File: config.mk
export PLATFORM = asap7
export DESIGN_NAME = uart_bridge_flat
export DESIGN_NICKNAME = d
export VERILOG_FILES = /design/src/rtl/uart_pkg.sv /design/src/rtl/uart_bridge_if.sv /design/src/rtl/sync_fifo.sv /design/src/rtl/uart_bridge.sv /design/src/flat_wrapper.sv
export SDC_FILE = /design/constraint.sdc
export NUM_CORES = 1
export LEC_CHECK = 0
export ABC_AREA = 1
export BUFFER_PORTS_ARGS = -buffer_cell BUFx2_ASAP7_75t_R
export CAP_MARGIN = 20
export CORE_MARGIN = 1.5
export CORE_UTILIZATION = 54
export CORNER = WC
export DETAILED_ROUTE_END_ITERATION = 10
export MAX_ROUTING_LAYER = M5
export PLACE_DENSITY = 0.83
export SYNTH_ARGS = -nofsm -noshare
export SYNTH_HDL_FRONTEND = slang
export SYNTH_HIERARCHICAL = 1
export SYNTH_MINIMUM_KEEP_SIZE = 0
export SYNTH_SLANG_ARGS = --single-unit
export TNS_END_PERCENT = 100
File: constraint.sdc
# times in ps, capacitances in fF
create_clock -name clk -period 810 [get_ports clk]
set_input_delay 162 -clock clk [delete_from_list [all_inputs] [get_ports clk]]
set_output_delay 162 -clock clk [all_outputs]
set_load 5 [all_outputs]
File: src/rtl/uart_pkg.sv
// ---------------------------------------------------------------------------
// uart_pkg
// Shared definitions for the UART bridge: UART register map, status bit
// positions and the bridge FSM state type.
// Optional feature macro used by the bridge: UART_BRIDGE_RX_EN.
// ---------------------------------------------------------------------------
package uart_pkg;

  // UART register addresses on the 4-register slave port
  localparam logic [1:0] TXDATA = 2'd0;
  localparam logic [1:0] RXDATA = 2'd1;
  localparam logic [1:0] STATUS = 2'd2;
  localparam logic [1:0] DIV    = 2'd3;

  // Bit positions inside the UART status register
  localparam int TX_BUSY = 0;
  localparam int RX_FULL = 1;

  typedef enum logic [2:0] {
    ST_INIT,
    ST_IDLE,
    ST_POLL,
    ST_PCAP,
    ST_TXWR,
    ST_RXRD,
    ST_RXCAP
  } bridge_state_e;

endpackage

File: src/rtl/uart_bridge_if.sv
// ---------------------------------------------------------------------------
// uart_bridge_if
// Register bus between the bridge (master) and the UART register block
// (slave). Signal names are given from the bridge's point of view.
//   adr_o  : register address        dat_o : write data
//   sel_o  : byte selects            we_o  : write enable
//   stb_o  : strobe                  ack_i : acknowledge
//   dat_i  : read data, registered by the UART on the ack edge
// ---------------------------------------------------------------------------
interface uart_bridge_if;
  logic [1:0]  adr_o;
  logic [31:0] dat_o;
  logic [3:0]  sel_o;
  logic        we_o;
  logic        stb_o;
  logic        ack_i;
  logic [31:0] dat_i;

  modport master (
    output adr_o, dat_o, sel_o, we_o, stb_o,
    input  ack_i, dat_i
  );

  modport slave (
    input  adr_o, dat_o, sel_o, we_o, stb_o,
    output ack_i, dat_i
  );
endinterface

File: src/rtl/sync_fifo.sv
// ---------------------------------------------------------------------------
// sync_fifo
// Single-clock FIFO. Full/empty come from an occupancy counter so every one
// of the DEPTH entries is usable. Pushes while full and pops while empty are
// ignored.
//   clk, rst_ni : clock, asynchronous active-low reset
//   push_i/data_i : write side     pop_i/data_o : read side (data_o = head)
//   full_o, empty_o, level_o : status
// ---------------------------------------------------------------------------
module sync_fifo #(
  parameter int WIDTH = 8,
  parameter int DEPTH = 8,
  localparam int AW = $clog2(DEPTH)
) (
  input  logic             clk,
  input  logic             rst_ni,
  input  logic             push_i,
  input  logic [WIDTH-1:0] data_i,
  input  logic             pop_i,
  output logic [WIDTH-1:0] data_o,
  output logic             full_o,
  output logic             empty_o,
  output logic [AW:0]      level_o
);

  logic [WIDTH-1:0] mem_q [DEPTH];
  logic [AW-1:0]    wrPtr_q, rdPtr_q;
  logic [AW:0]      count_q;
  logic             doPush, doPop;

  assign doPush  = push_i & ~full_o;
  assign doPop   = pop_i & ~empty_o;
  assign full_o  = (count_q == (AW+1)'(DEPTH));
  assign empty_o = (count_q == '0);
  assign level_o = count_q;
  assign data_o  = mem_q[rdPtr_q];

  // Pointers wrap naturally because DEPTH is a power of two
  always_ff @(posedge clk or negedge rst_ni) begin
    if (!rst_ni) begin
      wrPtr_q <= '0;
      rdPtr_q <= '0;
      count_q <= '0;
    end else begin
      if (doPush) wrPtr_q <= wrPtr_q + 1'b1;
      if (doPop)  rdPtr_q <= rdPtr_q + 1'b1;
      case ({doPush, doPop})
        2'b10:   count_q <= count_q + 1'b1;
        2'b01:   count_q <= count_q - 1'b1;
        default: count_q <= count_q;
      endcase
    end
  end

  // Storage needs no reset; empty/full gate every access
  always_ff @(posedge clk) begin
    if (doPush) mem_q[wrPtr_q] <= data_i;
  end

endmodule

File: src/rtl/uart_bridge.sv
// ---------------------------------------------------------------------------
// uart_bridge
// Bus master in front of the UART register block. Programs the baud divider
// after reset, then polls status forever: queued TX bytes are written when
// the transmitter is idle, received bytes are drained into an RX FIFO.
// Optional feature macro: UART_BRIDGE_RX_EN (RX FIFO and RX draining).
//   clk, rst_ni                 : clock, asynchronous active-low reset
//   tx_data_i/valid_i/ready_o   : byte stream into the TX FIFO
//   rx_data_o/valid_o/ready_i   : byte stream out of the RX FIFO
//   tx_level_o                  : TX FIFO occupancy
//   rx_overrun_o                : sticky, a received byte had to be skipped
//   bus                         : UART register bus (master side)
// ---------------------------------------------------------------------------
module uart_bridge
  import uart_pkg::*;
#(
  parameter int          DEPTH   = 8,
  parameter logic [31:0] DIVIDER = 32'h00000018
) (
  input  logic                     clk,
  input  logic                     rst_ni,
  input  logic [7:0]               tx_data_i,
  input  logic                     tx_valid_i,
  output logic                     tx_ready_o,
  output logic [7:0]               rx_data_o,
  output logic                     rx_valid_o,
  input  logic                     rx_ready_i,
  output logic [$clog2(DEPTH):0]   tx_level_o,
  output logic                     rx_overrun_o,
  uart_bridge_if.master            bus
);

  bridge_state_e state_q, state_d;
  logic [1:0]    adr_q, adr_d;
  logic [31:0]   dat_q, dat_d;
  logic          we_q, we_d;
  logic          stb_q, stb_d;

  logic          txPush, txPop, txFull, txEmpty;
  logic [7:0]    txHead;
  logic          unusedBits;

  assign bus.adr_o = adr_q;
  assign bus.dat_o = dat_q;
  assign bus.we_o  = we_q;
  assign bus.stb_o = stb_q;
  assign bus.sel_o = {4{stb_q}};

  // No TX bytes are accepted until the divider write has completed
  assign tx_ready_o = ~txFull & (state_q != ST_INIT);
  assign txPush     = tx_valid_i & tx_ready_o;

  sync_fifo #(.WIDTH(8), .DEPTH(DEPTH)) u_txFifo (
    .clk     (clk),
    .rst_ni  (rst_ni),
    .push_i  (txPush),
    .data_i  (tx_data_i),
    .pop_i   (txPop),
    .data_o  (txHead),
    .full_o  (txFull),
    .empty_o (txEmpty),
    .level_o (tx_level_o)
  );

`ifdef UART_BRIDGE_RX_EN
  logic                   rxPush, rxPop, rxFull, rxEmpty;
  logic                   overrun_q, overrun_d;
  logic [$clog2(DEPTH):0] rxLevel;

  assign rx_valid_o   = ~rxEmpty;
  assign rxPop        = rx_valid_o & rx_ready_i;
  assign rx_overrun_o = overrun_q;
  assign unusedBits   = ^{bus.dat_i[31:8], rxLevel};

  sync_fifo #(.WIDTH(8), .DEPTH(DEPTH)) u_rxFifo (
    .clk     (clk),
    .rst_ni  (rst_ni),
    .push_i  (rxPush),
    .data_i  (bus.dat_i[7:0]),
    .pop_i   (rxPop),
    .data_o  (rx_data_o),
    .full_o  (rxFull),
    .empty_o (rxEmpty),
    .level_o (rxLevel)
  );

  always_ff @(posedge clk or negedge rst_ni) begin
    if (!rst_ni) overrun_q <= 1'b0;
    else         overrun_q <= overrun_d;
  end
`else
  assign rx_valid_o   = 1'b0;
  assign rx_data_o    = 8'h00;
  assign rx_overrun_o = 1'b0;
  assign unusedBits   = ^{bus.dat_i[31:2], rx_ready_i};
`endif

  // Bus outputs are registered, so a strobe appears the cycle after the
  // state that decided on it and drops on the edge that samples ack_i.
  always_ff @(posedge clk or negedge rst_ni) begin
    if (!rst_ni) begin
      state_q <= ST_INIT;
      adr_q   <= '0;
      dat_q   <= '0;
      we_q    <= 1'b0;
      stb_q   <= 1'b0;
    end else begin
      state_q <= state_d;
      adr_q   <= adr_d;
      dat_q   <= dat_d;
      we_q    <= we_d;
      stb_q   <= stb_d;
    end
  end

  // Next-state and bus set-up. In PCAP dat_i already holds the status word
  // because the UART registered it on the poll's ack edge. dat_q doubles as
  // the holding register for the popped TX byte.
  always_comb begin
    state_d = state_q;
    adr_d   = adr_q;
    dat_d   = dat_q;
    we_d    = we_q;
    stb_d   = stb_q;
    txPop   = 1'b0;
`ifdef UART_BRIDGE_RX_EN
    rxPush    = 1'b0;
    overrun_d = overrun_q;
`endif
    case (state_q)
      ST_INIT: begin
        if (!stb_q) begin
          stb_d = 1'b1;
          we_d  = 1'b1;
          adr_d = DIV;
          dat_d = DIVIDER;
        end else if (bus.ack_i) begin
          stb_d   = 1'b0;
          we_d    = 1'b0;
          dat_d   = '0;
          state_d = ST_IDLE;
        end
      end
      ST_IDLE: begin
        stb_d   = 1'b1;
        we_d    = 1'b0;
        adr_d   = STATUS;
        dat_d   = '0;
        state_d = ST_POLL;
      end
      ST_POLL: begin
        if (bus.ack_i) begin
          stb_d   = 1'b0;
          state_d = ST_PCAP;
        end
      end
      ST_PCAP: begin
        state_d = ST_IDLE;
`ifdef UART_BRIDGE_RX_EN
        if (bus.dat_i[RX_FULL]) begin
          if (rxFull) begin
            overrun_d = 1'b1;
          end else begin
            stb_d   = 1'b1;
            we_d    = 1'b0;
            adr_d   = RXDATA;
            state_d = ST_RXRD;
          end
        end else
`endif
        if (!bus.dat_i[TX_BUSY] && !txEmpty) begin
          txPop   = 1'b1;
          stb_d   = 1'b1;
          we_d    = 1'b1;
          adr_d   = TXDATA;
          dat_d   = {24'h0, txHead};
          state_d = ST_TXWR;
        end
      end
      ST_TXWR: begin
        if (bus.ack_i) begin
          stb_d   = 1'b0;
          we_d    = 1'b0;
          dat_d   = '0;
          state_d = ST_IDLE;
        end
      end
      ST_RXRD: begin
        if (bus.ack_i) begin
          stb_d   = 1'b0;
          state_d = ST_RXCAP;
        end
      end
      ST_RXCAP: begin
`ifdef UART_BRIDGE_RX_EN
        rxPush = 1'b1;
`endif
        state_d = ST_IDLE;
      end
      default: state_d = ST_INIT;
    endcase
  end

endmodule

File: src/flat_wrapper.sv
// flat-port wrapper written by rule: the top's interface ports become plain ports
module uart_bridge_flat import uart_pkg::*;
#(
  parameter int          DEPTH   = 8,
  parameter logic [31:0] DIVIDER = 32'h00000018
)
  (clk, rst_ni, tx_data_i, tx_valid_i, tx_ready_o, rx_data_o, rx_valid_o, rx_ready_i, tx_level_o, rx_overrun_o, bus_adr_o, bus_dat_o, bus_sel_o, bus_we_o, bus_stb_o, bus_ack_i, bus_dat_i);
  uart_bridge_if bus_i ();
  input  logic clk;
  input  logic rst_ni;
  input  logic [7:0] tx_data_i;
  input  logic tx_valid_i;
  output logic tx_ready_o;
  output logic [7:0] rx_data_o;
  output logic rx_valid_o;
  input  logic rx_ready_i;
  output logic [$clog2(DEPTH):0] tx_level_o;
  output logic rx_overrun_o;
  output wire logic [$bits(bus_i.adr_o)-1:0] bus_adr_o;
  output wire logic [$bits(bus_i.dat_o)-1:0] bus_dat_o;
  output wire logic [$bits(bus_i.sel_o)-1:0] bus_sel_o;
  output wire logic [$bits(bus_i.we_o)-1:0] bus_we_o;
  output wire logic [$bits(bus_i.stb_o)-1:0] bus_stb_o;
  input wire logic [$bits(bus_i.ack_i)-1:0] bus_ack_i;
  input wire logic [$bits(bus_i.dat_i)-1:0] bus_dat_i;
  assign bus_adr_o = bus_i.adr_o;
  assign bus_dat_o = bus_i.dat_o;
  assign bus_sel_o = bus_i.sel_o;
  assign bus_we_o = bus_i.we_o;
  assign bus_stb_o = bus_i.stb_o;
  assign bus_i.ack_i = bus_ack_i;
  assign bus_i.dat_i = bus_dat_i;
  uart_bridge #(.DEPTH(DEPTH), .DIVIDER(DIVIDER)) u_core (.clk(clk), .rst_ni(rst_ni), .tx_data_i(tx_data_i), .tx_valid_i(tx_valid_i), .tx_ready_o(tx_ready_o), .rx_data_o(rx_data_o), .rx_valid_o(rx_valid_o), .rx_ready_i(rx_ready_i), .tx_level_o(tx_level_o), .rx_overrun_o(rx_overrun_o), .bus(bus_i));
endmodule
==> reports/qor.yml, run 1 <==
grt_max_degree: 36
powerDensity_nw_per_um2: 8070
clock_latency_ps: 126
fp.dieW_um: 16.0
hold_start: "tx_data_i[7]"
hold_class: "in -> reg"
finClkSkew_ps: 10.9
cts_max_level: 4
grt_pass1_vias: 5797
grt_overflow_total: 0
dieArea_um2: 257
wirelength_um: 1750
grt_first_pass_wirelength_um: 2830
p_leak_nw: 994
area_growth_pct: 10.8
end_kind: "flip-flop"
postCtsSetupBuffers: 0
grt_usage_pct: 10.9
ys_seq_elements: 113
hold_viol: 0
dr_total_vias: 6200
worstSetupStartpointType: "flip-flop"
period_needed_ps: 655
fin_crit_sh_pct: 80.8
reg2regPathDepth: 10
final_cell_mix: "103 x AO21x1, 100 x INVx1, 80 x NAND2x1, 68 x BUFx2, 64 x DFFHQNx1"
clockBufferDepth: 2
yosysWarnings: 34
synth_cell_types: 35
num_rows: 47
cts_tree: "done"
nets: 831
cts_resized: 0
final_common_cell: "AO21x1"
worst_pin_slew_ps: 275
synth_area_um2: 91.6
drc_errors: 0
core_area_um2: 164
postSynthCellCount: 692
clkTransAtPathRegs_ps: 22
setup-tns-final_ps: 0
cp.required_ps: 909
crit_type: "reg -> reg"
fmax_mhz: 1530
cp.arrival_ps: 754
cts_made_buffers: 17
place_hpwl_um: 1220
avgSynthCellArea_um2: 0.132
holdPathStages: 2
drtIter0Drc: 177
gp_congestion: 0.643
wire_per_inst_um: 1.96
r2r_slack_ps: 155
slew_viol_final: 0
holdBufCountCts: 0
pin_count: 100
placed_cell_area_um2: 96.2
outcome: "finished clean"
whs_endpoint: "u_core/u_txFifo/mem_q[2][7]$_DFFE_PP_"
setup_viol: 0
initial_core_util_pct: 55.7
r2r-end: "u_core/u_txFifo/mem_q[7][6]$_DFFE_PP_"
ant_nets: 0
finalPower_w: 0.000819
port-buffer-count: 57
drv_cap: 0
yosysSeqAreaShare_pct: 40.6
fin_area_um2: 101
via_per_inst: 6.95
vdd_ir_drop_max_mv: 3.25
r2r-start: "u_core/u_txFifo/level_o[2]$_DFFE_PN0P_"
final_layout_size_suffix_gt1_share_pct: 17.4
slew_headroom_pct: 14.1
die_y_um: 16.0
dr.pass1.iters: 4
cts.sinks: 113
antenna_cells: 0
rsz0062_at_grt: "false"
critPathMaxFanout: 14
root_buffer: "BUFx4"
how the worst max path moves through the flow:
stage | cells after the start | endpoint | start
final | 10 | u_core/u_txFifo/mem_q[7][6]$_DFFE_PP_ | u_core/u_txFifo/level_o[2]$_DFFE_PN0P_
after global routing | 10 | u_core/u_txFifo/mem_q[4][4]$_DFFE_PP_ | u_core/u_txFifo/level_o[2]$_DFFE_PN0P_
after CTS | 10 | u_core/u_txFifo/mem_q[7][6]$_DFFE_PP_ | u_core/u_txFifo/level_o[2]$_DFFE_PN0P_
after detailed placement | 10 | u_core/u_txFifo/mem_q[7][0]$_DFFE_PP_ | u_core/u_txFifo/level_o[2]$_DFFE_PN0P_
after global placement | 10 | u_core/u_txFifo/mem_q[7][6]$_DFFE_PP_ | u_core/u_txFifo/level_o[2]$_DFFE_PN0P_
after floorplan | 12 | u_core/u_txFifo/level_o[2]$_DFFE_PN0P_ | u_core/u_txFifo/level_o[3]$_DFFE_PN0P_
registers in the layout (all words and copies together) (netlist names):
name,count
u_core/u_txFifo/level_o,4
u_core/state_q,3
u_core/bus.adr_o,2
u_core/u_txFifo/rdPtr_q,3
u_core/bus.we_o,1
u_core/bus.dat_o,32
u_core/bus.stb_o,1
u_core/u_txFifo/mem_q,64
u_core/u_txFifo/wrPtr_q,3
layer usage:
metal / global-route usage, % / routed length, um / up-vias
M2: 17.7 / 607 / 3392
M5: 2.46 / 53 / 0
M3: 18.1 / 928 / 402
M1: - / - / 2351
M7: - / 0 / -
M4: 2.14 / 157 / 55
M6: - / 0 / 0
metrics by stage:
step / cells / hold WS [ps] / setup slack, ps / util [%]
2_1_floorplan: 748 / 77.9 / 176 / -
3_3_place_gp: 860 / 80.4 / 179 / 58.5
3_5_place_dp: 860 / 81.8 / 164 / 58.5
4_1_cts: 892 / 74.8 / 163 / 61.7
5_1_grt: 892 / 68.9 / 134 / 61.7
6_report: 892 / 74.5 / 155 / 61.7
critical path, stage by stage, from the launching register on:
cell and delay (ps):
DFFASRHQNx1 139, NAND2x1 55, NOR2x1 27, NOR2x1 27
AND2x2 41, INVx1 17, AOI21x1 78, NAND2x2 78
BUFx2 79, OR3x1 63, NAND2x2 19
layout make-up:
cell class,count,area [um2]
Clock buffer,20,3.85
Tie cell,59,2.58
Tap cell,94,2.74
Sequential cell,113,37.2
Clock inverter,12,1.41
Fill cell,788,63.0
Multi-Input combinational cell,419,43.4
Inverter,108,5.37
Timing Repair Buffer,67,4.88
Yosys cell counts (all sizes together):
cell	n	area, um2
INV	107	4.93
AO21	104	9.11
NAND2	93	8.89
DFFHQN	64	18.7
OR3	52	4.55
NOR2	51	4.64
BUF	49	5.48
DFFASRHQN	49	18.6
AOI21	34	3.97
OAI21	30	3.50
AOI22	14	2.04
AOI221	12	2.45
NAND3	9	1.44
XOR2	7	1.12
AND2	6	0.583
NOR3	3	0.612
AND3	2	0.175
TIEHI	2	0.0875
CKINVDC	1	0.437
FA	1	0.204
OA211	1	0.117
TIELO	1	0.0437
kinds of logic after synthesis:
family / Yosys count / share of synthesized area (%)
AND/OR/NAND/NOR: 216 / 22.8
AO/OA/AOI/OAI: 195 / 23.1
buffers and inverters: 157 / 11.8
flip-flops: 113 / 40.6
XOR/XNOR: 7 / 1.23
other: 3 / 0.143
adder cells (fa/ha/maj): 1 / 0.223
where the power goes:
part           switching (W)  internal (W)
combinational       0.000264      0.000158
clock              0.0000613     0.0000843
sequential         0.0000386      0.000212
No activity file was read; power rests on OpenSTA's default activity.
==> inputs of run 2 (changes only) <==
clock period = 640 ps   (was 810 ps; I/O delays follow)
==> reports/qor.yml, run 2 (synthesis results as in run 1) <==
cp.required_ps: 729
combPwrFrac_pct: 51.9
holdBufCountCts: 0
p_leak_nw: 1010
period_needed_ps: 610
fmax_mhz: 1640
crit_chain: "INVx3, NAND2x1, NOR2x1, NOR2x1, AND2x2, INVx1, AOI21x1, NOR2x1, FAx1, XOR2x2, AO21x1, AOI21x1"
cts_made_buffers: 17
regArea_um2: 37.2
num-fill-cells: 770
vdd_ir_drop_max_mv: 3.44
num_rows: 47
critPathTopFamily: "simple AND/OR/NAND/NOR gates"
rsz0062_at_grt: "false"
worst_pin_slew_ps: 262
powerDensity_nw_per_um2: 10200
dr_total_vias: 6090
fp.dieW_um: 16.0
cp.arrival_ps: 699
whs_endpoint: "u_core/u_txFifo/mem_q[3][4]$_DFFE_PP_"
final_common_cell: "AO21x1"
setup_viol: 0
cpMostUsedCell: "NOR2x1"
regMostFlops: "u_core/u_txFifo/mem_q"
seq_power_share_pct: 30.1
placed_cell_area_um2: 96.8
area_growth_pct: 11.3
slew_headroom_pct: 18.3
critPathMaxFanout: 7
multi_input_area_um2: 43.4
clock_latency_ps: 124
crit_type: "reg -> reg"
r2r_slack_ps: 30
r2r-start: "u_core/u_txFifo/level_o[3]$_DFFE_PN0P_"
largest_reg_flops: 64
r2r-end: "u_core/u_txFifo/level_o[2]$_DFFE_PN0P_"
wire_per_inst_um: 1.91
core_area_um2: 164
grt_overflow_total: 0
dr.pass1.iters: 4
outcome: "finished clean"
worstSetupStartpointType: "flip-flop"
hold_viol: 0
switchingPower_w: 0.000461
grt_max_degree: 37
cpMaxStageDelayCell: "DFFASRHQNx1"
slew_viol_final: 0
cts_max_level: 4
finClkSkew_ps: 8.83
end_kind: "flip-flop"
drc_errors: 0
fin_crit_sh_pct: 95.4
die_y_um: 16.0
cp_slowest_stage_delay_ps: 129
antenna_cells: 0
switching_share_pct: 44.2
cts.sinks: 113
clockBufferDepth: 2
place_hpwl_um: 1210
grt_pass1_vias: 5681
root_buffer: "BUFx4"
setup-tns-final_ps: 0
final_layout_size_suffix_gt1_share_pct: 18.0
grt_usage_pct: 10.7
nets: 837
hold_class: "in -> reg"
worst-path-buf-inv: 2
wirelength_um: 1720
postCtsSetupBuffers: 0
intPower_w: 0.000581
initial_core_util_pct: 55.7
ant_nets: 0
grt_first_pass_wirelength_um: 2810
port-buffer-count: 57
final_cell_mix: "103 x AO21x1, 100 x INVx1, 80 x NAND2x1, 70 x BUFx2, 64 x DFFHQNx1"
gp_congestion: 0.617
drtIter0Drc: 189
pwr-share-clk_pct: 17.9
dieArea_um2: 257
reg2regPathDepth: 12
holdPathStages: 2
pin_count: 100
via_per_inst: 6.78
cts_tree: "done"
drv_cap: 0
cts_resized: 0
fin_area_um2: 102
hold_start: "tx_data_i[4]"
clkTransAtPathRegs_ps: 22
[run 2: cell type report]
| type | count | share of cell area, % |
|---|---|---|
| Clock inverter | 12 | 1.19 |
| Inverter | 108 | 5.26 |
| Clock buffer | 20 | 3.87 |
| Tap cell | 94 | 2.69 |
| Sequential cell | 113 | 36.5 |
| Timing Repair Buffer | 73 | 5.38 |
| Tie cell | 59 | 2.53 |
| Multi-Input combinational cell | 419 | 42.6 |
[run 2: routing by layer]
layer  global-route usage, %  vias up  wire length [um]
M1                         -     2363                 -
M2                      18.2     3291               612
M3                      17.1      383               899
M4                      2.50       53               157
M5                      2.21        0                48
M6                         -        0                 0
M7                         -        -                 0
[run 2: per-stage QoR]
| stage | total power (W) | std cells | hold WS, ps | worst slack [ps] | utilization, % |
|---|---|---|---|---|---|
| 5_1_grt | 0.00108 | 898 | 34.6 | 8.84 | 62.0 |
| 4_1_cts | 0.00104 | 898 | 37.9 | 33.1 | 62.0 |
| 3_3_place_gp | 0.000846 | 866 | 80.6 | 49.1 | 58.9 |
| 3_5_place_dp | 0.000856 | 866 | 81.9 | 40.7 | 58.9 |
| 2_1_floorplan | 0.000820 | 748 | 77.9 | 5.76 | - |
| 6_report | 0.00104 | 898 | 42.1 | 29.6 | 62.0 |
[run 2: worst reg2reg max path: cells and delay by family, from the launching register on]
family	cells	stage delay, ps
AND/OR/NAND/NOR	5	171
flip-flops	1	129
buffers and inverters	2	48
AO/OA/AOI/OAI	3	132
adder cells (fa/ha/maj)	1	44
XOR/XNOR	1	53
[run 2: worst max-delay path by stage]
stage                                      startpoint                                     end  slack [ps]  cells past startpoint
6_report       u_core/u_txFifo/level_o[3]$_DFFE_PN0P_  u_core/u_txFifo/level_o[2]$_DFFE_PN0P_          30                     12
2_1_floorplan  u_core/u_txFifo/level_o[3]$_DFFE_PN0P_  u_core/u_txFifo/level_o[2]$_DFFE_PN0P_           6                     12
3_5_place_dp   u_core/u_txFifo/level_o[3]$_DFFE_PN0P_  u_core/u_txFifo/level_o[2]$_DFFE_PN0P_          41                     12
3_3_place_gp   u_core/u_txFifo/level_o[3]$_DFFE_PN0P_   u_core/u_txFifo/mem_q[7][2]$_DFFE_PP_          49                     11
4_1_cts        u_core/u_txFifo/level_o[3]$_DFFE_PN0P_  u_core/u_txFifo/level_o[2]$_DFFE_PN0P_          33                     12
5_1_grt        u_core/u_txFifo/level_o[3]$_DFFE_PN0P_  u_core/u_txFifo/level_o[2]$_DFFE_PN0P_           9                     12
[run 2: power by group through the flow]
stage / clock network (W) / registers [W] / logic, W
6_report: 0.000187 / 0.000315 / 0.000542
4_1_cts: 0.000188 / 0.000314 / 0.000540
3_5_place_dp: 0 / 0.000319 / 0.000538
5_1_grt: 0.000194 / 0.000319 / 0.000567
2_1_floorplan: 0 / 0.000311 / 0.000509
3_3_place_gp: 0 / 0.000317 / 0.000529
==> inputs of run 3 (changes only) <==
SYNTH_HIERARCHICAL = default   (was 1)
SYNTH_MINIMUM_KEEP_SIZE = default   (was 0)
==> reports/qor.yml, run 3 <==
die_y_um: 15.7
yosysSeqAreaShare_pct: 42.7
via_per_inst: 6.66
fin_area_um2: 98.4
stdcell_count: 862
synthSimpleGateAreaFrac_pct: 25.2
cts_made_buffers: 17
worst_pin_slew_ps: 251
port-buffer-count: 57
synth_compound_area_share_pct: 20.4
p_leak_nw: 1060
avgSynthCellArea_um2: 0.132
num_rows: 46
worstSetupStartpointType: "flip-flop"
clockBufferDepth: 2
route.m3.wl_um: 804
m2_length_um: 613
final_layout_size_suffix_gt1_share_pct: 24.7
holdBufCountCts: 0
placed_cell_area_um2: 93.1
drtIter0Drc: 160
grt_overflow_total: 0
reg2regPathDepth: 11
cp.required_ps: 512
wire_per_inst_um: 1.90
cp_slowest_stage_delay_ps: 146
root_buffer: "BUFx4"
synth_adder_area_share_pct: 0.234
regMostFlops: "u_core.u_txFifo.mem_q"
place_hpwl_um: 1140
nets: 803
dieArea_um2: 247
setup-tns-final_ps: 0
r2r-end: "u_core.u_txFifo.level_o[2]$_DFFE_PN0P_"
synth_comb_area_leader: "simple AND/OR/NAND/NOR gates"
fmax_mhz: 1710
cts_max_level: 4
synthXorXnorAreaFrac_pct: 1.10
vdd_ir_drop_max_mv: 3.44
crit_type: "reg -> out"
gp_congestion: 0.617
yosysWarnings: 1
finalPower_w: 0.000971
hold_viol: 0
ys_top_cells_by_count: "86 x INVx1, 74 x NOR2x1, 65 x AO21x1, 64 x DFFHQNx1, 49 x DFFASRHQNx1"
fp.dieW_um: 15.7
synth_cell_types: 35
drv_cap: 0
postSynthCellCount: 663
synth_area_um2: 87.3
pin_count: 100
finClkSkew_ps: 7.63
final_common_cell: "INVx1"
final_cell_mix: "86 x INVx1, 74 x NOR2x1, 72 x BUFx2, 65 x AO21x1, 64 x DFFHQNx1"
hold_slack_ps: 57.2
async_reset_ff_share_pct: 43.4
fin_crit_sh_pct: 91.3
core_area_um2: 158
r2r_slack_ps: 56
slew_viol_final: 0
clock_latency_ps: 122
dr_total_vias: 5740
postCtsSetupBuffers: 0
setup_viol: 0
dr.pass1.iters: 3
rsz0062_at_grt: "false"
grt_first_pass_wirelength_um: 2640
cts_resized: 0
period_needed_ps: 584
synth_ff_type: "DFFHQNx1"
slew_headroom_pct: 21.6
initial_core_util_pct: 55.4
synth.top_cell.area_share_pct: 21.4
cts_tree: "done"
drc_errors: 0
ant_nets: 0
largest_reg_flops: 64
synth_most_common_cell: "INVx1"
outcome: "finished clean"
hold_class: "in -> async"
crit_start: "u_core.state_q[0]$_DFFE_PN0P_"
wl_m4_um: 174
end_kind: "output port"
crit_chain: "NAND3x1, OAI21x1, INVx1, BUFx2"
synth_area_leader_cell: "DFFHQNx1"
antenna_cells: 0
cts.sinks: 113
clkTransAtPathRegs_ps: 20
critPathCapture: "tx_ready_o"
r2r-start: "u_core.state_q[0]$_DFFE_PN0P_"
powerDensity_nw_per_um2: 9870
wirelength_um: 1640
area_growth_pct: 12.8
grt_pass1_vias: 5269
cpMaxStageDelayCell: "DFFASRHQNx1"
place_inst: 830
critPathMaxFanout: 7
netlist_top_cells_area: "DFFHQNx1 21%, DFFASRHQNx1 21%, NOR2x1 7.4%"
cp.arrival_ps: 456
grt_max_degree: 39
top_layer: "M5"
ys_seq_elements: 113
grt_usage_pct: 10.8
[run 3: changes by cell type after synthesis, sizes merged, moves of 22 or more]
cell / delta
AO21: -39
AND3: +43
OA21: +39
NOR2: +25
NAND2: -53
OR3: -48
OR4: +26
AND2: +22
[run 3: area by class of cell]
| cell class | instances | area, um2 |
|---|---|---|
| Fill cell | 726 | 59.2 |
| Multi-Input combinational cell | 401 | 41.0 |
| Sequential cell | 113 | 37.2 |
| Timing Repair Buffer | 72 | 5.35 |
| Clock buffer | 31 | 5.25 |
| Inverter | 93 | 4.27 |
| Tap cell | 92 | 2.68 |
| Tie cell | 59 | 2.58 |
| Clock inverter | 1 | 0.0729 |
[run 3: cells by family after synthesis]
family          Yosys count
compound gates          169
xor+xnor                  6
fa+ha+maj                 1
buf+inv                 147
flops                   113
other cells               2
simple gates            225
[run 3: stage by stage]
stage | worst slack [ps] | utilization (%)
finish | 55.9 | 62.4
detailed placement | 63.6 | 59.1
global placement | 79.1 | 59.1
global route | 37.6 | 62.4
floorplan | 140 | -
CTS | 53.8 | 62.4
[run 3: critical path: cells and delay by family (launching register included)]
kind | cells | cell delay, ps
DFF | 1 | 146
and+or+nand+nor | 1 | 83
buffers and inverters | 2 | 63
AOI/OAI and AO/OA | 1 | 40
[run 3: worst min-delay path by stage]
stage | endpoint | cells past startpoint | from | slack [ps]
floorplan | u_core.bus.stb_o$_DFFE_PN0P_ | 1 | u_core.bus.stb_o$_DFFE_PN0P_ | 87
global placement | u_core.u_txFifo.level_o[1]$_DFFE_PN0P_ | 1 | u_core.u_txFifo.level_o[1]$_DFFE_PN0P_ | 91
detailed placement | u_core.bus.stb_o$_DFFE_PN0P_ | 1 | u_core.bus.stb_o$_DFFE_PN0P_ | 93
CTS | u_core.bus.stb_o$_DFFE_PN0P_ | 3 | bus_ack_i | 56
global route | u_core.bus.stb_o$_DFFE_PN0P_ | 3 | bus_ack_i | 54
finish | u_core.bus.dat_o[17]$_DFFE_PN0P_ | 1 | rst_ni | 57
[run 3: metal layers]
| layer | GRT usage, % | vias to the layer above |
|---|---|---|
| M7 | - | - |
| M6 | - | 0 |
| M5 | 2.69 | 0 |
| M4 | 2.46 | 42 |
| M3 | 16.4 | 347 |
| M2 | 19.0 | 3085 |
| M1 | - | 2266 |
[run 3: report_power, final]
part	total [W]	switching (W)	internal (W)
logic	0.000471	0.000292	0.000178
clock network	0.000191	0.0000631	0.000128
registers	0.000310	0.0000476	0.000262
total	0.000971	0.000403	0.000568
